This design was run with a modified .lib file in place of the original IHP SG13G2 PDK's. Gate delays, capacitances and power were changed (see the excerpt below), so these are not the results of the original IHP SG13G2. The PDK's .lef, .gds and wire RC files are unchanged.

[config.mk]
export PLATFORM = ihp-sg13g2
export DESIGN_NAME = instr_fetch
export DESIGN_NICKNAME = d
export VERILOG_FILES = /design/src/rtl/instr_fetch_pkg.sv /design/src/rtl/instr_fetch_fifo.sv /design/src/rtl/instr_fetch.sv
export SDC_FILE = /design/constraint.sdc
export NUM_CORES = 1
export LEC_CHECK = 0
export ABC_AREA = 1
export BUFFER_PORTS_ARGS = -buffer_cell sg13g2_buf_2
export CAP_MARGIN = 25
export CORE_ASPECT_RATIO = 0.9
export CORE_MARGIN = 20
export CORE_UTILIZATION = 49
export DETAILED_ROUTE_END_ITERATION = 16
export LIB_FILES = /design/modified/sg13g2_stdcell_typ_1p20V_25C.lib
export PLACE_DENSITY = 0.73
export SLEW_MARGIN = 5
export SYNTH_ARGS = -nofsm -noshare
export SYNTH_HDL_FRONTEND = slang
export SYNTH_HIERARCHICAL = 1
export SYNTH_SLANG_ARGS = --single-unit
[constraint.sdc]
create_clock -name clk -period 4.4 [get_ports clk]
set_input_delay 0.88 -clock clk [delete_from_list [all_inputs] [get_ports clk]]
set_output_delay 0.88 -clock clk [all_outputs]
set_load 0.02 [all_outputs]
[src/rtl/instr_fetch_pkg.sv]
// Shared definitions for the instruction fetch stage and its consumers.
//   INSTR_W            instruction word width
//   OPCODE_MSB/LSB     opcode field position (bit 0 = MSB of the word)
//   PC_STEP            byte increment between sequential fetches
//   fetch_state_e      fetch control state encodings
package instr_fetch_pkg;

    localparam int unsigned INSTR_W    = 32;
    localparam int unsigned OPCODE_MSB = 0;
    localparam int unsigned OPCODE_LSB = 5;
    localparam int unsigned OPCODE_W   = OPCODE_LSB - OPCODE_MSB + 1;
    localparam int unsigned PC_STEP    = 4;

    typedef enum logic [1:0] {
        FETCH_IDLE  = 2'd0,
        FETCH_RUN   = 2'd1,
        FETCH_DRAIN = 2'd2
    } fetch_state_e;

    function automatic logic [0:OPCODE_W-1] opcode_of(input logic [0:INSTR_W-1] word);
        return word[OPCODE_MSB:OPCODE_LSB];
    endfunction

endpackage

[src/rtl/instr_fetch_fifo.sv]
// Synchronous DEPTH x W FIFO with flush, used for the prefetch queue and
// the per-request PC tag queue.
//   clk, rst_n   clock / asynchronous active-low reset
//   flush        empty the FIFO this cycle (overrides push/pop)
//   push         write push_data
//   pop          advance the head (ignored when empty)
//   head_data    registered head entry
//   count        number of valid entries
module instr_fetch_fifo #(
    parameter int unsigned DEPTH = 2,
    parameter int unsigned W     = 64
) (
    input  logic                         clk,
    input  logic                         rst_n,
    input  logic                         flush,
    input  logic                         push,
    input  logic [W-1:0]                 push_data,
    input  logic                         pop,
    output logic [W-1:0]                 head_data,
    output logic [$clog2(DEPTH+1)-1:0]   count
);

    localparam int unsigned PW = (DEPTH > 1) ? $clog2(DEPTH) : 1;
    localparam int unsigned CW = $clog2(DEPTH + 1);

    logic [W-1:0]  mem_q [DEPTH];
    logic [W-1:0]  mem_d [DEPTH];
    logic [PW-1:0] wr_ptr_q, wr_ptr_d;
    logic [PW-1:0] rd_ptr_q, rd_ptr_d;
    logic [CW-1:0] count_q, count_d;
    logic          do_push, do_pop;

    function automatic logic [PW-1:0] ptr_inc(input logic [PW-1:0] p);
        return (p == PW'(DEPTH - 1)) ? '0 : p + PW'(1);
    endfunction

    always_comb begin
        do_push  = push & ~flush;
        do_pop   = pop & (count_q != '0) & ~flush;
        mem_d    = mem_q;
        wr_ptr_d = wr_ptr_q;
        rd_ptr_d = rd_ptr_q;
        count_d  = count_q;
        if (flush) begin
            wr_ptr_d = '0;
            rd_ptr_d = '0;
            count_d  = '0;
        end else begin
            if (do_push) begin
                mem_d[wr_ptr_q] = push_data;
                wr_ptr_d        = ptr_inc(wr_ptr_q);
            end
            if (do_pop) begin
                rd_ptr_d = ptr_inc(rd_ptr_q);
            end
            unique case ({do_push, do_pop})
                2'b10:   count_d = count_q + CW'(1);
                2'b01:   count_d = count_q - CW'(1);
                default: ;
            endcase
        end
    end

    always_ff @(posedge clk or negedge rst_n) begin
        if (!rst_n) begin
            mem_q    <= '{default: '0};
            wr_ptr_q <= '0;
            rd_ptr_q <= '0;
            count_q  <= '0;
        end else begin
            mem_q    <= mem_d;
            wr_ptr_q <= wr_ptr_d;
            rd_ptr_q <= rd_ptr_d;
            count_q  <= count_d;
        end
    end

    // Upstream credit accounting must never let a write land on a full FIFO.
    always_ff @(posedge clk) begin
        if (rst_n && push && !flush) begin
            assert (count_q != CW'(DEPTH));
        end
    end

    assign head_data = mem_q[rd_ptr_q];
    assign count     = count_q;

endmodule

[src/rtl/instr_fetch.sv]
// Instruction fetch stage feeding the decode unit.
// Owns the PC, issues word reads, buffers returned words in a prefetch
// queue and restarts on redirect, discarding stale in-flight responses.
//   fetch_en                     allow new requests
//   redirect_valid/redirect_pc   restart fetch at redirect_pc (low 2 bits ignored)
//   imem_req/imem_addr           read request to instruction memory
//   imem_rvalid/imem_rdata       in-order read responses
//   instr_valid/instr/instr_pc   head of prefetch queue to decode
//   instr_ready                  decode consumes the head word
module instr_fetch
    import instr_fetch_pkg::*;
#(
    parameter int unsigned    AW       = 32,
    parameter int unsigned    DEPTH    = 2,
    parameter logic [AW-1:0]  RESET_PC = '0
) (
    input  logic          clk,
    input  logic          rst_n,
    input  logic          fetch_en,
    input  logic          redirect_valid,
    input  logic [0:AW-1] redirect_pc,
    output logic          imem_req,
    output logic [0:AW-1] imem_addr,
    input  logic          imem_rvalid,
    input  logic [0:31]   imem_rdata,
    output logic          instr_valid,
    input  logic          instr_ready,
    output logic [0:31]   instr,
    output logic [0:AW-1] instr_pc
);

    localparam int unsigned CW = $clog2(DEPTH + 1);
    localparam int unsigned QW = INSTR_W + AW;

    fetch_state_e  state_q, state_d;
    logic [AW-1:0] pc_q, pc_d;
    logic [CW-1:0] outstanding_q, outstanding_d;
    logic [CW-1:0] drop_q, drop_d;

    logic [CW-1:0] q_count, tag_count;
    logic [QW-1:0] q_head;
    logic [AW-1:0] tag_head;
    logic          issue, accept, q_pop;
    logic [CW-1:0] in_flight_after;

    always_comb begin
        // Queued words count against credit so a response always has a slot.
        issue = rst_n & fetch_en & ~redirect_valid &
                (({1'b0, q_count} + {1'b0, outstanding_q}) < (CW+1)'(DEPTH));
        accept = imem_rvalid & (drop_q == '0) & ~redirect_valid;
        q_pop  = (q_count != '0) & instr_ready;

        in_flight_after = outstanding_q - CW'(imem_rvalid);
        outstanding_d   = in_flight_after + CW'(issue);

        pc_d = pc_q;
        if (redirect_valid) begin
            pc_d = redirect_pc & ~AW'(3);
        end else if (issue) begin
            pc_d = pc_q + AW'(PC_STEP);
        end

        // Every read still in flight at a redirect belongs to the old stream,
        // including reads already marked stale by an earlier redirect.
        drop_d = drop_q;
        if (redirect_valid) begin
            drop_d = in_flight_after;
        end else if (imem_rvalid && drop_q != '0) begin
            drop_d = drop_q - CW'(1);
        end

        state_d = state_q;
        if (redirect_valid) begin
            if (in_flight_after != '0) begin
                state_d = FETCH_DRAIN;
            end else begin
                state_d = fetch_en ? FETCH_RUN : FETCH_IDLE;
            end
        end else begin
            case (state_q)
                FETCH_IDLE:  if (fetch_en) state_d = FETCH_RUN;
                FETCH_RUN:   if (!fetch_en) state_d = FETCH_IDLE;
                FETCH_DRAIN: if (drop_d == '0) state_d = fetch_en ? FETCH_RUN : FETCH_IDLE;
                default:     state_d = FETCH_IDLE;
            endcase
        end
    end

    always_ff @(posedge clk or negedge rst_n) begin
        if (!rst_n) begin
            state_q       <= FETCH_IDLE;
            pc_q          <= RESET_PC;
            outstanding_q <= '0;
            drop_q        <= '0;
        end else begin
            state_q       <= state_d;
            pc_q          <= pc_d;
            outstanding_q <= outstanding_d;
            drop_q        <= drop_d;
        end
    end

    instr_fetch_fifo #(
        .DEPTH (DEPTH),
        .W     (QW)
    ) u_instr_q (
        .clk       (clk),
        .rst_n     (rst_n),
        .flush     (redirect_valid),
        .push      (accept),
        .push_data ({imem_rdata, tag_head}),
        .pop       (q_pop),
        .head_data (q_head),
        .count     (q_count)
    );

    instr_fetch_fifo #(
        .DEPTH (DEPTH),
        .W     (AW)
    ) u_tag_q (
        .clk       (clk),
        .rst_n     (rst_n),
        .flush     (redirect_valid),
        .push      (issue),
        .push_data (pc_q),
        .pop       (accept),
        .head_data (tag_head),
        .count     (tag_count)
    );

    // Tags exist only for live (non-stale) reads.
    always_ff @(posedge clk) begin
        if (rst_n) begin
            assert (tag_count == outstanding_q - drop_q);
        end
    end

    assign imem_req    = issue;
    assign imem_addr   = pc_q;
    assign instr_valid = (q_count != '0);
    assign instr       = q_head[QW-1:AW];
    assign instr_pc    = q_head[AW-1:0];

endmodule

[ihp-sg13g2_excerpts/config.mk]
# From ihp-sg13g2/config.mk (excerpt)
# The design's config.mk overrides what is set with ?=.
export DONT_USE_CELLS += \
sg13g2_lgcp_1 \
sg13g2_sighold \
sg13g2_slgcp_1 \
sg13g2_dfrbp_2
export MIN_ROUTING_LAYER    ?= Metal2
export MAX_ROUTING_LAYER    ?= Metal5
[ihp-sg13g2_excerpts/tech.lef]
# From ihp-sg13g2/lef/sg13g2_tech.lef (excerpt)
LAYER Metal1
  TYPE ROUTING ;
  DIRECTION HORIZONTAL ;
  PITCH 0.42 ;
  WIDTH 0.16 ;
END Metal1
LAYER Metal2
  TYPE ROUTING ;
  DIRECTION VERTICAL ;
  PITCH 0.48 ;
  WIDTH 0.20 ;
END Metal2
LAYER Metal3
  TYPE ROUTING ;
  DIRECTION HORIZONTAL ;
  PITCH 0.42 ;
  WIDTH 0.20 ;
END Metal3
LAYER Metal4
  TYPE ROUTING ;
  DIRECTION VERTICAL ;
  PITCH 0.48 ;
  WIDTH 0.20 ;
END Metal4
LAYER Metal5
  TYPE ROUTING ;
  DIRECTION HORIZONTAL ;
  PITCH 0.42 ;
  WIDTH 0.20 ;
END Metal5
# From ihp-sg13g2/lef/sg13g2_stdcell.lef (excerpt)
SITE CoreSite
  CLASS CORE ;
  SIZE 0.48 BY 3.78 ;
END CoreSite
[ihp-sg13g2_excerpts/setRC.tcl]
# From ihp-sg13g2/setRC.tcl (excerpt)
# Resistance in kohm and capacitance in pF, per um of wire. Final timing uses extracted values instead.
set_layer_rc -layer Metal2 -resistance 2.53519E-03 -capacitance 1.69121E-04
set_layer_rc -layer Metal3 -resistance 1.54329E-03 -capacitance 1.82832E-04
set_layer_rc -layer Metal4 -resistance 6.31424E-04 -capacitance 1.66454E-04
set_layer_rc -layer Metal5 -resistance 6.84051E-04 -capacitance 8.57431E-05
set_wire_rc -signal -resistance 2.07259E-03 -capacitance 1.73072E-04
set_wire_rc -clock -resistance 2.48603E-03 -capacitance 1.44812E-04
[ihp-sg13g2_excerpts/modified/cells.lib]
/* modified .lib (not the original values) */
/* Excerpt of the modified library that the flow read. Cells: for some kinds of gate, the type with
   the most total area after synthesis (run 1). Some cells of the worst setup path after layout (run
   1) are included. Some of that path's arcs have their delay table, with only the index points near
   the path's slews and loads. Further tables are examples, with their first few index points only.
   Other cells, attributes and tables are omitted. */
/* /design/modified/sg13g2_stdcell_typ_1p20V_25C.lib (modified) */
library (sg13g2_stdcell_typ_1p20V_25C) {
  delay_model : table_lookup;
  capacitive_load_unit (1,pf);
  leakage_power_unit : "1pW";
  time_unit : "1ns";
  voltage_unit : "1V";
  nom_voltage : 1.2;
  power_lut_template (POWER_7x7ds1) {
    variable_1 : input_transition_time;
    variable_2 : total_output_net_capacitance;
  }
  lu_table_template (TIMING_DELAY_7x7ds1) {
    variable_1 : input_net_transition;
    variable_2 : total_output_net_capacitance;
  }
  power_lut_template (passive_POWER_7x1ds1) {
    variable_1 : input_transition_time;
  }
  cell (sg13g2_a21oi_1) {
    area : 9.072;
    cell_leakage_power : 41.2117;
    pin (Y) {
      direction : "output";
      function : "!((A1*A2)+B1)";
      timing () {
        related_pin : "A1";
        timing_sense : negative_unate;
        timing_type : combinational;
        cell_rise (TIMING_DELAY_7x7ds1) {
          index_1 ("0.0186, 0.0966, 0.174");
          index_2 ("0.001, 0.0234");
          values ( \
            "0.0562922, 0.214444", \
            "0.0871774, 0.253394", \
            "0.104084, 0.286142" \
          );
        }
      }
    }
    pin (A1) {
      direction : "input";
      capacitance : 0.00409893;
      rise_capacitance : 0.00406085;
      fall_capacitance : 0.00413701;
    }
    pin (A2) {
      direction : "input";
      capacitance : 0.00414731;
      rise_capacitance : 0.00421032;
      fall_capacitance : 0.0040843;
    }
    pin (B1) {
      direction : "input";
      capacitance : 0.00391447;
      rise_capacitance : 0.00401037;
      fall_capacitance : 0.00381859;
    }
  }
  cell (sg13g2_and3_1) {
    area : 12.7008;
    pin (X) {
      direction : "output";
      function : "(A*B*C)";
      timing () {
        related_pin : "A";
        timing_sense : positive_unate;
        timing_type : combinational;
        cell_rise (TIMING_DELAY_7x7ds1) {
          index_1 ("0.0966, 0.174");
          index_2 ("0.001, 0.0234, 0.039");
          values ( \
            "0.110747, 0.180014, 0.220283", \
            "0.131813, 0.202477, 0.242765" \
          );
        }
      }
    }
    pin (A) {
      direction : "input";
      capacitance : 0.00301751;
      rise_capacitance : 0.00300903;
      fall_capacitance : 0.00302597;
    }
    pin (B) {
      direction : "input";
      capacitance : 0.00299215;
      rise_capacitance : 0.00304227;
      fall_capacitance : 0.00294203;
    }
    pin (C) {
      direction : "input";
      capacitance : 0.00300175;
      rise_capacitance : 0.00306617;
      fall_capacitance : 0.00293734;
    }
  }
  cell (sg13g2_and3_2) {
    area : 12.7008;
    cell_leakage_power : 134.535;
    pin (X) {
      direction : "output";
      function : "(A*B*C)";
    }
    pin (A) {
      direction : "input";
      capacitance : 0.00303981;
      rise_capacitance : 0.00303537;
      fall_capacitance : 0.00304425;
    }
    pin (B) {
      direction : "input";
      capacitance : 0.00300351;
      rise_capacitance : 0.00305929;
      fall_capacitance : 0.00294774;
    }
    pin (C) {
      direction : "input";
      capacitance : 0.00300813;
      rise_capacitance : 0.00307729;
      fall_capacitance : 0.00293897;
    }
  }
  cell (sg13g2_buf_2) {
    area : 9.072;
    pin (X) {
      direction : "output";
      function : "A";
      timing () {
        related_pin : "A";
        timing_sense : positive_unate;
        timing_type : combinational;
        cell_rise (TIMING_DELAY_7x7ds1) {
          index_1 ("0.174, 0.3294");
          index_2 ("0.001, 0.0468");
          values ( \
            "0.148344, 0.239941", \
            "0.192518, 0.289443" \
          );
        }
        cell_fall (TIMING_DELAY_7x7ds1) {
          index_1 ("0.0186, 0.0966, 0.174");
          index_2 ("0.001, 0.0468, 0.078");
          values ( \
            "0.0769201, 0.154436, 0.19871", \
            "0.122634, 0.201788, 0.246169", \
            "0.152689, 0.234243, 0.278817" \
          );
        }
      }
    }
    pin (A) {
      direction : "input";
      capacitance : 0.00295976;
      rise_capacitance : 0.00300919;
      fall_capacitance : 0.00291034;
    }
  }
  cell (sg13g2_buf_4) {
    area : 14.5152;
    cell_leakage_power : 124.821;
    pin (X) {
      direction : "output";
      function : "A";
    }
    pin (A) {
      direction : "input";
      capacitance : 0.00418343;
      rise_capacitance : 0.0043609;
      fall_capacitance : 0.00400597;
    }
  }
  cell (sg13g2_dfrbpq_1) {
    area : 48.9888;
    cell_leakage_power : 245.048;
    pin (Q) {
      direction : "output";
      function : "IQ";
      timing () {
        related_pin : "CLK";
        timing_sense : non_unate;
        timing_type : rising_edge;
        cell_rise (TIMING_DELAY_7x7ds1) {
          index_1 ("0.0186, 0.0966, 0.174");
          index_2 ("0.001, 0.0234, 0.039");
          values ( \
            "0.261041, 0.369999, 0.442336", \
            "0.323785, 0.433702, 0.506234", \
            "0.366652, 0.476367, 0.548881" \
          );
        }
      }
    }
    pin (CLK) {
      direction : "input";
      capacitance : 0.00318513;
      rise_capacitance : 0.00341475;
      fall_capacitance : 0.00291724;
      internal_power () {
        rise_power (passive_POWER_7x1ds1) {
          index_1 ("0.0186, 0.0966, 0.174");
          values ( \
            "0.00817463, 0.00788877, 0.00790831" \
          );
        }
      }
    }
    pin (D) {
      direction : "input";
      capacitance : 0.00163256;
      rise_capacitance : 0.00162096;
      fall_capacitance : 0.00164418;
    }
    pin (RESET_B) {
      direction : "input";
      capacitance : 0.00584966;
      rise_capacitance : 0.00586108;
      fall_capacitance : 0.00584014;
    }
    ff (IQ,IQN) {
      clear : "RESET_B'";
      clocked_on : "CLK";
      next_state : "D";
    }
  }
  cell (sg13g2_inv_1) {
    area : 5.4432;
    cell_leakage_power : 30.2415;
    pin (Y) {
      direction : "output";
      function : "!(A)";
    }
    pin (A) {
      direction : "input";
      capacitance : 0.00329757;
      rise_capacitance : 0.00335708;
      fall_capacitance : 0.00323807;
    }
  }
  cell (sg13g2_inv_2) {
    area : 7.2576;
    pin (Y) {
      direction : "output";
      function : "!(A)";
      timing () {
        related_pin : "A";
        timing_sense : negative_unate;
        timing_type : combinational;
        cell_rise (TIMING_DELAY_7x7ds1) {
          index_1 ("0.174, 0.3294");
          index_2 ("0.001, 0.0468");
          values ( \
            "0.0574438, 0.222546", \
            "0.0701593, 0.294801" \
          );
        }
      }
    }
    pin (A) {
      direction : "input";
      capacitance : 0.00652611;
      rise_capacitance : 0.00664286;
      fall_capacitance : 0.00640935;
    }
  }
  cell (sg13g2_mux2_1) {
    area : 18.144;
    cell_leakage_power : 155.194;
    pin (X) {
      direction : "output";
      function : "(!S*A0)+(S*A1)";
      timing () {
        related_pin : "A0";
        timing_sense : positive_unate;
        timing_type : combinational;
        cell_rise (TIMING_DELAY_7x7ds1) {
          index_1 ("0.0186, 0.0966");
          index_2 ("0.001, 0.0234");
          values ( \
            "0.0902045, 0.170837", \
            "0.130753, 0.211765" \
          );
        }
      }
      internal_power () {
        related_pin : "S";
        rise_power (POWER_7x7ds1) {
          index_1 ("0.0186, 0.0966, 0.174");
          index_2 ("0.001, 0.0234, 0.039");
          values ( \
            "0.00762449, 0.00794419, 0.00796729", \
            "0.00754776, 0.00785125, 0.00790031", \
            "0.00752155, 0.00776557, 0.00781732" \
          );
        }
      }
    }
    pin (A0) {
      direction : "input";
      capacitance : 0.00367033;
      rise_capacitance : 0.00372637;
      fall_capacitance : 0.00361427;
    }
    pin (A1) {
      direction : "input";
      capacitance : 0.00380769;
      rise_capacitance : 0.00386351;
      fall_capacitance : 0.00375186;
    }
    pin (S) {
      direction : "input";
      capacitance : 0.00666641;
      rise_capacitance : 0.0067275;
      fall_capacitance : 0.00660532;
    }
  }
  cell (sg13g2_nand2_1) {
    area : 7.2576;
    cell_leakage_power : 29.2484;
    pin (Y) {
      direction : "output";
      function : "!(A*B)";
      timing () {
        related_pin : "B";
        timing_sense : negative_unate;
        timing_type : combinational;
        cell_fall (TIMING_DELAY_7x7ds1) {
          index_1 ("0.0186, 0.0966");
          index_2 ("0.0234, 0.039, 0.0648");
          values ( \
            "0.166628, 0.249417, 0.386253", \
            "0.214578, 0.298386, 0.435561" \
          );
        }
      }
    }
    pin (A) {
      direction : "input";
      capacitance : 0.00354969;
      rise_capacitance : 0.003601;
      fall_capacitance : 0.00349839;
    }
    pin (B) {
      direction : "input";
      capacitance : 0.00366309;
      rise_capacitance : 0.00380812;
      fall_capacitance : 0.00351805;
    }
  }
  cell (sg13g2_nor2_1) {
    area : 7.2576;
    cell_leakage_power : 32.3402;
    pin (Y) {
      direction : "output";
      function : "!(A+B)";
      timing () {
        related_pin : "A";
        timing_sense : negative_unate;
        timing_type : combinational;
        cell_rise (TIMING_DELAY_7x7ds1) {
          index_1 ("0.0186, 0.0966, 0.174");
          index_2 ("0.001, 0.0234");
          values ( \
            "0.0494985, 0.204042", \
            "0.0774205, 0.240767", \
            "0.0925922, 0.272811" \
          );
        }
      }
    }
    pin (A) {
      direction : "input";
      capacitance : 0.00416573;
      rise_capacitance : 0.00412669;
      fall_capacitance : 0.00420478;
    }
    pin (B) {
      direction : "input";
      capacitance : 0.00399911;
      rise_capacitance : 0.00410009;
      fall_capacitance : 0.00389812;
    }
  }
  cell (sg13g2_o21ai_1) {
    area : 9.072;
    cell_leakage_power : 56.988;
    pin (Y) {
      direction : "output";
      function : "!((A1+A2)*B1)";
      timing () {
        related_pin : "A1";
        timing_sense : negative_unate;
        timing_type : combinational;
        cell_rise (TIMING_DELAY_7x7ds1) {
          index_1 ("0.0186, 0.0966, 0.174");
          index_2 ("0.001, 0.0234, 0.039");
          values ( \
            "0.0855571, 0.286243, 0.42366", \
            "0.122046, 0.327721, 0.4655", \
            "0.145772, 0.363219, 0.501503" \
          );
        }
      }
      internal_power () {
        related_pin : "B1";
        rise_power (POWER_7x7ds1) {
          index_1 ("0.0186, 0.0966");
          index_2 ("0.001, 0.0234");
          values ( \
            "0.00144996, 0.00188966", \
            "0.00131865, 0.00168758" \
          );
        }
      }
    }
    pin (A1) {
      direction : "input";
      capacitance : 0.00401214;
      rise_capacitance : 0.00412237;
      fall_capacitance : 0.00390191;
    }
    pin (A2) {
      direction : "input";
      capacitance : 0.00397531;
      rise_capacitance : 0.00419777;
      fall_capacitance : 0.00375286;
    }
    pin (B1) {
      direction : "input";
      capacitance : 0.00381946;
      rise_capacitance : 0.00392655;
      fall_capacitance : 0.00371237;
    }
  }
  cell (sg13g2_or2_1) {
    area : 9.072;
    cell_leakage_power : 54.0006;
    pin (X) {
      direction : "output";
      function : "(A+B)";
      timing () {
        related_pin : "A";
        timing_sense : positive_unate;
        timing_type : combinational;
        cell_rise (TIMING_DELAY_7x7ds1) {
          index_1 ("0.0186, 0.0966");
          index_2 ("0.001, 0.0234, 0.039");
          values ( \
            "0.0563667, 0.122341, 0.165774", \
            "0.0935304, 0.160028, 0.203514" \
          );
        }
      }
    }
    pin (A) {
      direction : "input";
      capacitance : 0.00313531;
      rise_capacitance : 0.00312331;
      fall_capacitance : 0.0031473;
    }
    pin (B) {
      direction : "input";
      capacitance : 0.00291734;
      rise_capacitance : 0.00298318;
      fall_capacitance : 0.00285149;
    }
  }
  cell (sg13g2_tielo) {
    area : 7.2576;
    cell_leakage_power : 24.2962;
    pin (L_LO) {
      direction : "output";
      function : "0";
    }
  }
  cell (sg13g2_xnor2_1) {
    area : 14.5152;
    cell_leakage_power : 114.913;
    pin (Y) {
      direction : "output";
      function : "!(A^B)";
      timing () {
        related_pin : "A";
        timing_sense : non_unate;
        timing_type : combinational;
        cell_rise (TIMING_DELAY_7x7ds1) {
          index_1 ("0.0186, 0.0966");
          index_2 ("0.001, 0.0234, 0.039");
          values ( \
            "0.0854019, 0.292672, 0.433865", \
            "0.128642, 0.343175, 0.48494" \
          );
        }
      }
    }
    pin (A) {
      direction : "input";
      capacitance : 0.00680237;
      rise_capacitance : 0.00684253;
      fall_capacitance : 0.00676221;
    }
    pin (B) {
      direction : "input";
      capacitance : 0.00615686;
      rise_capacitance : 0.00618263;
      fall_capacitance : 0.00613108;
    }
  }
}
# results with the modified .lib
After elaboration in Yosys (flattened, before gate mapping)
Cells that the tools add are included.
- flip-flop bits (word level): 236
- bits of input ports: 70
- output and inout port bits: 98
- word-level logic and storage cells: 103
- $add $sub $neg: 13
- magnitude comparators: 7
- eq/ne operators: 4
- mux-type cells: 32
- bitwise logic cells: 17
- reductions and logical operators: 17
- operators with widths (cell ; number):
    $mux W64 ; 4
    $mux W32 ; 6
    $bwmux W128 ; 1
    $bwmux W64 ; 1
    $demux W64 S1 ; 1
    $add A32 B3 Y32 const B ; 1
    $demux W32 S1 ; 1
    $reduce_bool A2 Y1 ; 9
    $and A1 B1 Y1 ; 12
    $mux W1 ; 12
    $ge A2 B2 Y1 const B ; 4
    $mux W2 ; 4
    $not A1 Y2 ; 4
    $pmux W2 S2 ; 2
    $reduce_bool A3 Y1 ; 2
    $sub A2 B1 Y2 const B ; 3
    $add A1 B1 Y1 const B ; 4
    $add A2 B1 Y2 const B ; 2
    $eq A2 B1 Y1 const B ; 2
    $eq A2 B2 Y1 const B ; 2
    $lt A2 B1 Y1 const B ; 2
    $reduce_and A2 Y1 ; 2
    $add A2 B2 Y3 ; 1
    $logic_and A1 B1 Y1 ; 3
    other kinds (5) ; 5

Longest topological paths before layout
Gate-level depths: netlist (run 1).
- depth after elaboration: 8
- gate-level depth with buffers: 16
- mapped depth without buffers: 16

Cells and area by module
The synthesis (run 1) kept the hierarchy.
- by module, submodules not included (module ; times used ; cells each ; area an instance (um^2) ; seq. area each (um^2)):
    instr_fetch_fifo (u_instr_q) ; 1 ; 581 ; 10920.9 ; 6466.5
    instr_fetch_fifo (u_tag_q) ; 1 ; 302 ; 5641.0 ; 3331.2
    instr_fetch ; 1 ; 206 ; 3393.7 ; 1665.6

Worst setup path after synthesis (run 1)
Ideal clock, no wire load.
- kind: register to register
- start point: register pc_q[2] (netlist: imem_addr[29])
- end point: register pc_q[31] (netlist: imem_addr[0])
- library setup time: 208 ps
- data arrival time: 2560 ps
- required time: 4192 ps
- slack: 1633 ps
- cell stages (with the launch flop): 17
- cell sequence: dfrbpq_1 and3_2 and4_2 and3_2 and3_2 and3_2 and3_2 and3_2 and3_2 and3_2 and3_2 and3_2 and3_2 nand3_1 nand2b_2 nand3_1 nand2_1
- word-level cells in the longest chain between the ends: 3
- ends and longest elaborated chain (item ; RTL line ; source):
    start, declared ; instr_fetch.sv:36 ; logic [AW-1:0] pc_q, pc_d;
    start signal, assigned ; instr_fetch.sv:97 ; pc_q <= pc_d;
    $add A32 B3 Y32 ; instr_fetch.sv:60 ; pc_d = pc_q + AW'(PC_STEP);
    $mux W32 ; instr_fetch.sv:59 ; end else if (issue) begin
    $mux W32 ; instr_fetch.sv:57 ; if (redirect_valid) begin
No other way between the ends. The select of a mux whose other input is x is not followed.
A chain may end at the register's enable or synchronous reset.

Final worst setup path (run 1)
- start point: input redirect_valid
- end point: output imem_req
- word-level cells in the longest chain between the ends: 3
- ends and longest elaborated chain (item ; RTL line ; source):
    start, declared ; instr_fetch.sv:20 ; input logic redirect_valid,
    $not A1 Y1 (no line) ; -- ;
    $and A1 B1 Y1 (2 in a row) ; instr_fetch.sv:48 ; issue = rst_n & fetch_en & ~redirect_valid &
    end, declared ; instr_fetch.sv:22 ; output logic imem_req,
No other way between the ends.

Use of the excerpt's cells after synthesis (run 1)
- cells by type (cell ; number ; area of all instances (um^2)):
    dfrbpq_1 ; 234 ; 11463.4
    mux2_1 ; 96 ; 1741.8
    o21ai_1 ; 150 ; 1360.8
    nand2_1 ; 146 ; 1059.6
    a21oi_1 ; 78 ; 707.6
    nor2_1 ; 89 ; 645.9
    inv_1 ; 108 ; 587.9
    buf_4 ; 26 ; 377.4
    xnor2_1 ; 25 ; 362.9
    and3_2 ; 11 ; 139.7
    buf_2 ; 12 ; 108.9
    inv_2 ; 3 ; 21.8
    and3_1 ; 1 ; 12.7
    or2_1 ; 1 ; 9.1
    tielo ; 1 ; 7.3
    types not in the excerpt (21) ; 108 ; 1348.9
    total ; 1089 ; 19955.6

Slew, load and delay along the final worst setup path (run 1)
Loads are pin plus wire capacitance. Wire resistance can move a delay away from a plain table lookup.
- kind: input to output
- input arrival: 0.8800 ns
- arcs (cell ; timing arc ; edge in and out ; input wire delay (ns) ; input slew (ns) ; fanout ; load capacitance (pF) ; arc delay (ns)):
    buf_2 ; A -> X ; fall -> fall ; 0.0001 ; 0.0001 ; 6 ; 0.0422 ; 0.1350
    inv_1 ; A -> Y ; fall -> rise ; 0.0002 ; 0.0962 ; 4 ; 0.0195 ; 0.1556
    and3_1 ; A -> X ; rise -> rise ; 0.0002 ; 0.1379 ; 1 ; 0.0043 ; 0.1324
    nand2_1 ; B -> Y ; rise -> fall ; 0.0000 ; 0.0356 ; 6 ; 0.0338 ; 0.2322
    inv_2 ; A -> Y ; fall -> rise ; 0.0003 ; 0.2637 ; 6 ; 0.0346 ; 0.2111
    buf_1 ; A -> X ; rise -> rise ; 0.0002 ; 0.1828 ; 8 ; 0.0477 ; 0.3025
    buf_2 ; A -> X ; rise -> rise ; 0.0012 ; 0.2514 ; 1 ; 0.0227 ; 0.2149
- data arrival time: 2.2662 ns
- required time: 3.5200 ns
- slack: 1.2538 ns

# results with the modified .lib
==> results of run 1 <==
==> worst paths after layout <==
path | depth (start not counted) | endpoint | slack [ns] | startpoint
worst max-delay path | 7 | imem_req | 1.25 | redirect_valid
worst min-delay path | 2 | u_tag_q/mem_q[21]$_DFFE_PN0P_ | 0.49 | u_tag_q/mem_q[21]$_DFFE_PN0P_
worst max register to register | 16 | imem_addr[0]$_DFFE_PN0P_ | 1.43 | imem_addr[29]$_DFFE_PN0P_
worst min register to register | 2 | u_tag_q/mem_q[21]$_DFFE_PN0P_ | 0.49 | u_tag_q/mem_q[21]$_DFFE_PN0P_
max in group asynchronous | 6 | u_instr_q/mem_q[122]$_DFFE_PN0P_ | 1.77 | rst_n
min in group asynchronous | 1 | imem_addr[11]$_DFFE_PN0P_ | 0.88 | rst_n
==> cell usage in the layout, fill, tap and decap left out, drive strengths merged <==
cell type / n
a21o: 1
a21oi: 79
a221oi: 1
a22oi: 27
and2: 12
and3: 12
and4: 1
buf: 338
dfrbpq: 234
inv: 112
mux2: 96
nand2: 148
nand2b: 7
nand3: 11
nand3b: 2
nand4: 2
nor2: 89
nor2b: 3
nor3: 5
o21ai: 150
or2: 1
tielo: 4
xnor2: 25
xor2: 3
==> report_power, final <==
part	internal [uW]	total [uW]	switching, uW
sequential	2850	3120	275
clock	1120	1800	678
combinational	563	1540	981
==> sequential cells by signal, indices dropped and copies added (netlist names) <==
register and count:
u_instr_q/mem_q 128, u_tag_q/mem_q 64, imem_addr 30, drop_q 2
outstanding_q 2, u_instr_q/count 2, u_tag_q/count 2, u_instr_q/rd_ptr_q 1
u_instr_q/wr_ptr_q 1, u_tag_q/rd_ptr_q 1, u_tag_q/wr_ptr_q 1
==> metal layers <==
layer | GRT usage | wire, um | vias up
Metal1 | - | - | 4326
Metal2 | 0.177 | 17700 | 3501
Metal3 | 0.138 | 17000 | 75
Metal4 | 0 | 329 | 0
Metal5 | 0 | 0 | -
==> cell families after synthesis <==
logic type	count (synthesis)	share of synthesized area
simple gates	293	0.116
compound gates	258	0.120
flops	234	0.574
buf+inv	179	0.0810
mux	96	0.0873
xor+xnor	28	0.0204
other cells	1	0.000364
==> worst max-delay path, stage by stage <==
cell and delay, ns:
buf_2 0.13, inv_1 0.16, and3_1 0.13, nand2_1 0.23, inv_2 0.21, buf_1 0.30, buf_2 0.21
==> metrics by stage <==
stage,util,cells
floorplan,-,1092
global placement,0.546,1321
detailed placement,0.546,1321
CTS,0.590,1363
global route,0.590,1363
finish,0.590,1363
==> final cells by class <==
| cell class | count | area, um^2 |
|---|---|---|
| fill | 2006 | 16100 |
| sequential | 234 | 11500 |
| multi-input combinational | 675 | 6870 |
| timing repair buffer | 296 | 2490 |
| clock buffer | 42 | 1710 |
| inverter | 112 | 621 |
| tie | 4 | 29.0 |
==> cells in the mapped netlist (all sizes together) (3+ instances only) <==
cell / n
a21oi: 79
a22oi: 27
and2: 12
and3: 12
buf: 67
dfrbpq: 234
inv: 112
mux2: 96
nand2: 148
nand2b: 7
nand3: 11
nor2: 89
nor2b: 3
nor3: 5
o21ai: 150
xnor2: 25
xor2: 3
==> impl_results.md, run 1 <==
- Setup WS pre-CTS: 1.06 ns
- H-Tree Depth: 3
- Antenna diode count: 0
- Synth area leaders: dfrbpq_1 57%, mux2_1 8.7%, o21ai_1 6.8%
- Vias per cell: 5.80
- Share of cells above drive strength 1: 0.175
- Dominant cell type by area after synthesis: dfrbpq_1
- Antenna violations before repair: 0
- Clk Latency, worst-skew pair: 0.41 ns
- Startpoint type of the worst setup path: input port
- Synth top area share: 0.574
- Remaining Overflow, GRT: 0
- Largest net degree at the start of global routing: 9
- Hold_ws: 0.488 ns
- Clk buf depth: 3
- Peak supply drop: 0.00471 V
- Normalized max-slew margin: 0.754
- Pwr/cell area: 279 nW/um^2
- WS Path Type: input port to output pin
- Clk slew on worst S/H paths: 0.03 ns
- Cell area after layout: 23200 um^2
- Distinct cell type count after synthesis: 36
- Placed cell area: 21500 um^2
- Initial Util: 0.508
- Critical Path End Type: output pin
- First-pass GRT wire length: 54.5 mm
- GRT Util Overall: 0.0779
- Post-synthesis instance total: 1089
- Top_reg_cell synth: dfrbpq_1
- HPWL Detailed: 27.4 mm
- Status: finished clean
- Vias in the first global route: 8351
- Mean Syn Cell Area: 18.3 um^2
- Die Area: 58500 um^2
- Die extent in x: 253 um
- Buffers on Ports: 163
- Post-cts resize count: 0
- Post-CTS setup buffer count: 0
- RSZ-0062 raised after global routing: no
- Antenna viol nets, final: 0
- Hold Path Class: flop to flop
- DRC: 0
- Tapcells inserted: 0
- Worst Tran Pin Value: 0.616 ns
- Worst setup margin: 1.25 ns
- Final Hold Fails: 0
- First-pass DRT Iterations: 6
- Total chip power: 6460 uW
- Die span in y: 231 um
- Iter 0 DRT Violations: 298
- Nets@finish: 1432
- Ys Warns: 5
- Setup TNS: 0 ns
- Post-DR wirelength/cell: 25.7 um
- Fmax: 318 MHz
- Std-Cell Core Area: 39300 um^2
- P&R area growth vs syn: 16.2%
- Max-fanout violation count: 0
- Vias: 7902
- Final setup violation count: 0
- Seq/Total Area, Yosys: 0.574
- CTS Buf Count: 39
- Hold_buf cts: 0
- Leak Pwr: 0.498 uW
- Clock period minus worst slack: 3.15 ns
- Drt total wl: 35.0 mm
- CTS tree: done
- Final worst-path cycle share: 0.715
- Std cell rows: 49
- Placer Congestion: 0.565
- Critical Path RT: 3.52 ns
- Maximum capacitance violations: 0
- Critical path peak fanout: 8
- Synthesized flop and latch total: 234
- Arr. time, crit path: 2.27 ns
- I/O pin cnt: 168
- Final Skew: 0.00738 ns
- Slew Limit Fails: 0
- Clk Tree Root Cell: buf_8
- Clock sinks: 234
- Mapped cell area: 20000 um^2
Power figures use the tool's default switching activity.
==> run 2, diff against run 1 <==
--- a/config.mk
+++ b/config.mk
@@ -5,7 +5,7 @@
 export SDC_FILE = /design/constraint.sdc
 export NUM_CORES = 1
 export LEC_CHECK = 0
-export ABC_AREA = 1
+export ABC_AREA = 0
 export BUFFER_PORTS_ARGS = -buffer_cell sg13g2_buf_2
 export CAP_MARGIN = 25
 export CORE_ASPECT_RATIO = 0.9
==> constraint.sdc (replaced) <==
create_clock -name clk -period 3.1 [get_ports clk]
set_input_delay 0.62 -clock clk [delete_from_list [all_inputs] [get_ports clk]]
set_output_delay 0.62 -clock clk [all_outputs]
set_load 0.02 [all_outputs]
# results with the modified .lib
==> impl_results.md, run 2 <==
- Hold Startpoint: redirect_pc[21]
- Max-fanout violation count: 0
- Most frequent cell after synthesis: mux2_1
- Critical Path RT: 2.48 ns
- Final worst-path cycle share: 0.829
- Buffers on Ports: 163
- Net Sw Frac: 0.249
- Clock sinks: 234
- Vias: 6639
- Std cell rows: 49
- Antenna viol nets, final: 0
- GRT Util Overall: 0.0786
- Most flop-heavy register: u_instr_q/mem_q
- Remaining Overflow, GRT: 0
- Internal Power: 6150 uW
- Die Area: 58300 um^2
- Clk buf depth: 3
- Clk Tree Root Cell: buf_8
- Synth area leaders: dfrbpq_1 58%, mux2_1 26%, xnor2_1 1.7%
- Switch Pwr: 2050 uW
- Synth top area share: 0.577
- RSZ-0062 raised after global routing: no
- Startpoint type of the worst setup path: flop
- Critical path peak fanout: 8
- Top_reg_cell synth: dfrbpq_1
- Status: finished clean
- Critical Path End Type: output pin
- Leak Pwr: 0.516 uW
- Post-DR wirelength/cell: 33.0 um
- Clk pwr share: 0.310
- Initial Util: 0.507
- Most frequent cells in the layout: 287 x mux2_1, 234 x dfrbpq_1, 175 x buf_2
- Dominant cell type by area after synthesis: dfrbpq_1
- Largest net degree at the start of global routing: 9
- Worst R2R Start: imem_addr[17]$_DFFE_PN0P_
- Post-synthesis instance total: 786
- Pwr/cell area: 354 nW/um^2
- Maximum capacitance violations: 0
- Share of cells above drive strength 1: 0.237
- Tapcells inserted: 0
- Worst r2r dst: imem_addr[2]$_DFFE_PN0P_
- Antenna violations before repair: 0
- Most common cell after layout, fill and taps aside: mux2_1
- Nets@finish: 1128
- P&R area growth vs syn: 16.7%
- Compound-Gate Fraction of Synth Area: 0.0176
- Final Hold Fails: 0
- Ys Warns: 5
- R2R cell count: 7
- H-Tree Depth: 3
- First-pass GRT wire length: 53.6 mm
- Hold_ws: 0.460 ns
- Mapped cell area: 19900 um^2
- Fillcell total: 1878
- I/O pin cnt: 168
- Iter 0 DRT Violations: 217
- Mean Syn Cell Area: 25.3 um^2
- First-pass DRT Iterations: 4
- Distinct cell type count after synthesis: 35
- Mux cell area share after synthesis: 0.270
- CTS tree: done
- Vias in the first global route: 7483
- Slew Limit Fails: 0
- Peak supply drop: 0.00291 V
- WS Path Type: flop to output pin
- XOR/XNOR Fraction of Synth Area: 0.0256
- Clock period minus worst slack: 2.57 ns
- Reg2Reg Setup Slack: 0.69 ns
- Placer Congestion: 0.559
- Die extent in x: 252 um
- Std-Cell Core Area: 39200 um^2
- Arr. time, crit path: 1.95 ns
- Seq pwr share: 0.509
- Largest register FFs: 128
- Worst Hold Depth: 3
- Fmax: 389 MHz
- Seq/Total Area, Yosys: 0.577
- HPWL Detailed: 27.0 mm
- Simple-gate area share of the yosys netlist: 0.0649
- Setup TNS: 0 ns
- Final setup violation count: 0
- CTS Buf Count: 39
- Worst Tran Pin Value: 0.543 ns
- Synthesized flop and latch total: 234
- DRC: 0
- Hold Path Class: input port to flop
- Hold_buf cts: 0
- Setup WS pre-CTS: 0.440 ns
- Die span in y: 231 um
- Final Skew: 0.0103 ns
- Clk slew on worst S/H paths: 0.03 ns
- Post-cts resize count: 0
- Normalized max-slew margin: 0.783
- Largest family of logic cells by synthesized area: multiplexers
- Hold Path Sink: imem_addr[21]$_DFFE_PN0P_
- Gate power share: 0.181
- Drt total wl: 34.9 mm
- Post-CTS setup buffer count: 0
- Post-synth top cells: 287 x mux2_1, 234 x dfrbpq_1, 38 x nand2_1, 30 x o21ai_1, 23 x xnor2_1
- Vias per cell: 6.27
- Clk Latency, worst-skew pair: 0.40 ns
- Worst setup margin: 0.531 ns
- Antenna diode count: 0
- Total chip power: 8200 uW
[run 2: cell types whose count changed after synthesis, moves of 8 or more]
cell / delta
nand2_1: -108
inv_1: -102
and2_1: -8
o21ai_1: -120
nor2_1: -75
and3_2: -11
mux2_2: +8
nor4_1: +11
buf_4: -21
a21oi_1: -72
xor2_1: +9
mux2_1: +191
nor4_2: +9
a22oi_1: -26
[run 2: worst max-delay path by stage]
stage                              startpoint                         endpoint
2_1_floorplan                  redirect_valid  u_instr_q/mem_q[64]$_DFFE_PN0P_
3_3_place_gp                            rst_n    u_tag_q/mem_q[63]$_DFFE_PN0P_
3_5_place_dp                            rst_n        imem_addr[25]$_DFFE_PN0P_
4_1_cts        u_instr_q/rd_ptr_q$_DFFE_PN0P_                      instr_pc[7]
5_1_grt        u_instr_q/rd_ptr_q$_DFFE_PN0P_                      instr_pc[7]
6_report       u_instr_q/rd_ptr_q$_DFFE_PN0P_                      instr_pc[7]
[run 2: metrics by stage]
stage	area, um^2	utilization	instances
global route	23200	0.591	1059
CTS	23200	0.591	1059
detailed placement	21500	0.548	1017
floorplan	19900	-	791
global placement	21500	0.548	1017
finish	23200	0.591	1059
[run 2: critical path, cell delays in order (launching register included)]
cell and delay, ns:
dfrbpq_1 0.64, buf_1 0.48, mux2_1 0.29, buf_2 0.14
[run 2: per-layer routing]
metal	track usage	vias to the layer above	routed length, um
Metal3	0.138	26	16800
Metal5	0	-	0
Metal1	-	3533	-
Metal2	0.181	3080	18000
Metal4	0	0	92
[run 2: kinds of logic (layout without fill, tap and decap cells)]
kind of cell    Yosys count  in the layout
mux                     295            295
compound gates           38             38
xor+xnor                 35             35
flops                   234            234
simple gates            128            128
other cells               1              6
buf+inv                  55            323
[run 2: power by group through the flow]
stage | registers [uW] | logic (uW) | clock network, uW
3_3_place_gp | 4190 | 1480 | 0
6_report | 4170 | 1480 | 2540
5_1_grt | 4240 | 1620 | 2680
3_5_place_dp | 4210 | 1500 | 0
4_1_cts | 4180 | 1510 | 2580
2_1_floorplan | 4120 | 999 | 0
[run 2: area by class of cell]
type | instances | area (um^2) | area share
clock buffer | 42 | 1710 | 0.0737
inverter | 6 | 32.7 | 0.00141
multi-input combinational | 496 | 7510 | 0.324
sequential | 234 | 11500 | 0.495
tie | 6 | 43.5 | 0.00188
timing repair buffer | 275 | 2410 | 0.104
==> run 3, diff against run 2 <==
--- a/config.mk
+++ b/config.mk
@@ -13,7 +13,7 @@
 export CORE_UTILIZATION = 49
 export DETAILED_ROUTE_END_ITERATION = 16
 export LIB_FILES = /design/modified/sg13g2_stdcell_typ_1p20V_25C.lib
-export PLACE_DENSITY = 0.73
+export PLACE_DENSITY = 0.76
 export SLEW_MARGIN = 5
 export SYNTH_ARGS = -nofsm -noshare
 export SYNTH_HDL_FRONTEND = slang
==> constraint.sdc (replaced) <==
create_clock -name clk -period 2.3 [get_ports clk]
set_input_delay 0.46 -clock clk [delete_from_list [all_inputs] [get_ports clk]]
set_output_delay 0.46 -clock clk [all_outputs]
set_load 0.02 [all_outputs]
# results with the modified .lib
==> impl_results.md, run 3 (synthesis gave the netlist of run 2 again) <==
- Startpoint type of the worst setup path: flop
- Placed Cells: 1046
- Largest net degree at the start of global routing: 9
- Die extent in x: 252 um
- Pwr/cell area: 471 nW/um^2
- Buffers on Ports: 163
- Share of cells above drive strength 1: 0.252
- Fmax: 478 MHz
- Maximum capacitance violations: 0
- Seq pwr share: 0.503
- GRT Util Overall: 0.0761
- P&R area growth vs syn: 18.7%
- Final Skew: 0.00583 ns
- Worst-path cell chain: nor2_2, nand3_1, nor2_2, buf_2, buf_2
- Drt total wl: 33.8 mm
- Std-Cell Core Area: 39200 um^2
- Max-fanout violation count: 0
- I/O pin cnt: 168
- Die span in y: 231 um
- Antenna diode count: 0
- Hold Path Class: input port to flop
- Remaining Overflow, GRT: 0
- Placer Congestion: 0.567
- Initial Util: 0.507
- Critical Path End Type: output pin
- Non-Filler Instances: 1088
- Antenna viol nets, final: 0
- Std cell rows: 49
- Most frequent cells in the layout: 287 x mux2_1, 233 x dfrbpq_1, 183 x buf_2
- Slew Limit Fails: 0
- RSZ-0062 raised after global routing: no
- Clk Tree Root Cell: buf_8
- Critical path peak fanout: 7
- Final Hold Fails: 0
- Total chip power: 11100 uW
- Switch Pwr: 2800 uW
- Internal Power: 8310 uW
- Die Area: 58300 um^2
- Clock period minus worst slack: 2.09 ns
- CTS Buf Count: 39
- Normalized max-slew margin: 0.842
- Vias per cell: 5.98
- Post-CTS setup buffer count: 0
- Crit path buf inv count: 2
- Final setup violation count: 0
- CTS tree: done
- DRC: 0
- Final worst-path cycle share: 0.910
- Nets@finish: 1157
- Crit-path slowest cell: dfrbpq_1
- Fillcell total: 1893
- Critical Path RT: 1.84 ns
- Post-cts resize count: 1
- WS Path Type: flop to output pin
- Clk Latency, worst-skew pair: 0.40 ns
- Setup TNS: 0 ns
- Hold_buf cts: 0
- Clock sinks: 234
- First-pass DRT Iterations: 4
- Status: finished clean
- Vias: 6506
- Hold_ws: 0.302 ns
- Peak supply drop: 0.00278 V
- Vias in the first global route: 7424
- Leak Pwr: 0.505 uW
- Cell area after layout: 23600 um^2
- Clk slew on worst S/H paths: 0.03 ns
- Gate power share: 0.188
- Post-DR wirelength/cell: 31.0 um
- Most common cell after layout, fill and taps aside: mux2_1
- H-Tree Depth: 3
- Placed cell area: 21900 um^2
- Antenna violations before repair: 0
- Most flop-heavy register: u_instr_q/mem_q
- Tapcells inserted: 0
- Worst Tran Pin Value: 0.397 ns
- CP delay by family, top: simple AND/OR/NAND/NOR gates
- Net Sw Frac: 0.252
- Arr. time, crit path: 1.63 ns
- Largest register FFs: 128
- First-pass GRT wire length: 51.9 mm
- Iter 0 DRT Violations: 233
- HPWL Detailed: 26.5 mm
- Clk buf depth: 3
- Clk pwr share: 0.309
- CP max stage delay: 0.38 ns
run 3: routing by layer:
| metal | track usage | wire length (um) | vias up |
|---|---|---|---|
| Metal5 | 0 | 0 | - |
| Metal4 | 0 | 267 | 0 |
| Metal3 | 0.135 | 16500 | 34 |
| Metal2 | 0.173 | 17000 | 2880 |
| Metal1 | - | - | 3592 |
run 3: worst paths after layout:
kind                                                   end                          start  slack (ns)  cells past startpoint
setup / recovery                                  imem_req     outstanding_q[1]$_DFF_PN0_        0.21                      5
hold / removal                    imem_addr[7]$_DFFE_PN0P_                 redirect_pc[7]        0.30                      3
setup reg to reg             u_tag_q/mem_q[20]$_DFFE_PN0P_     outstanding_q[1]$_DFF_PN0_        0.22                      7
hold reg to reg              u_tag_q/mem_q[55]$_DFFE_PN0P_  u_tag_q/mem_q[55]$_DFFE_PN0P_        0.50                      1
max in group asynchronous  u_instr_q/mem_q[83]$_DFFE_PN0P_                          rst_n        0.47                      6
min in group asynchronous     u_tag_q/rd_ptr_q$_DFFE_PN0P_                          rst_n        0.57                      2
run 3: final cells by class:
cell class / count / area [um^2] / area share
clock buffers: 42 / 1710 / 0.0725
inverters: 6 / 32.7 / 0.00139
repair buffers: 304 / 2800 / 0.119
flip-flops and latches: 234 / 11500 / 0.486
multi-input cells: 496 / 7530 / 0.319
tie cells: 6 / 43.5 / 0.00185
run 3: worst register-to-register path, delay by kind of cell, from the launching register on:
kind,cells,stage delay (ns)
buffers and inverters,1,0.33
flip-flops,1,0.38
multiplexers,1,0.23
AND/OR/NAND/NOR,5,0.93
run 3: power groups by stage:
stage	registers, uW	logic [uW]	clock network (uW)
floorplan	5550	1350	0
global placement	5620	2080	0
detailed placement	5650	2120	0
CTS	5610	2130	3470
global route	5690	2290	3620
finish	5590	2090	3430
run 3: through the flow:
step / setup slack (ns) / util
after floorplan: 0.0273 / -
after global placement: 0.0499 / 0.558
after detailed placement: 0.0259 / 0.558
after CTS: 0.0881 / 0.601
after global routing: 0.0444 / 0.601
final: 0.207 / 0.601
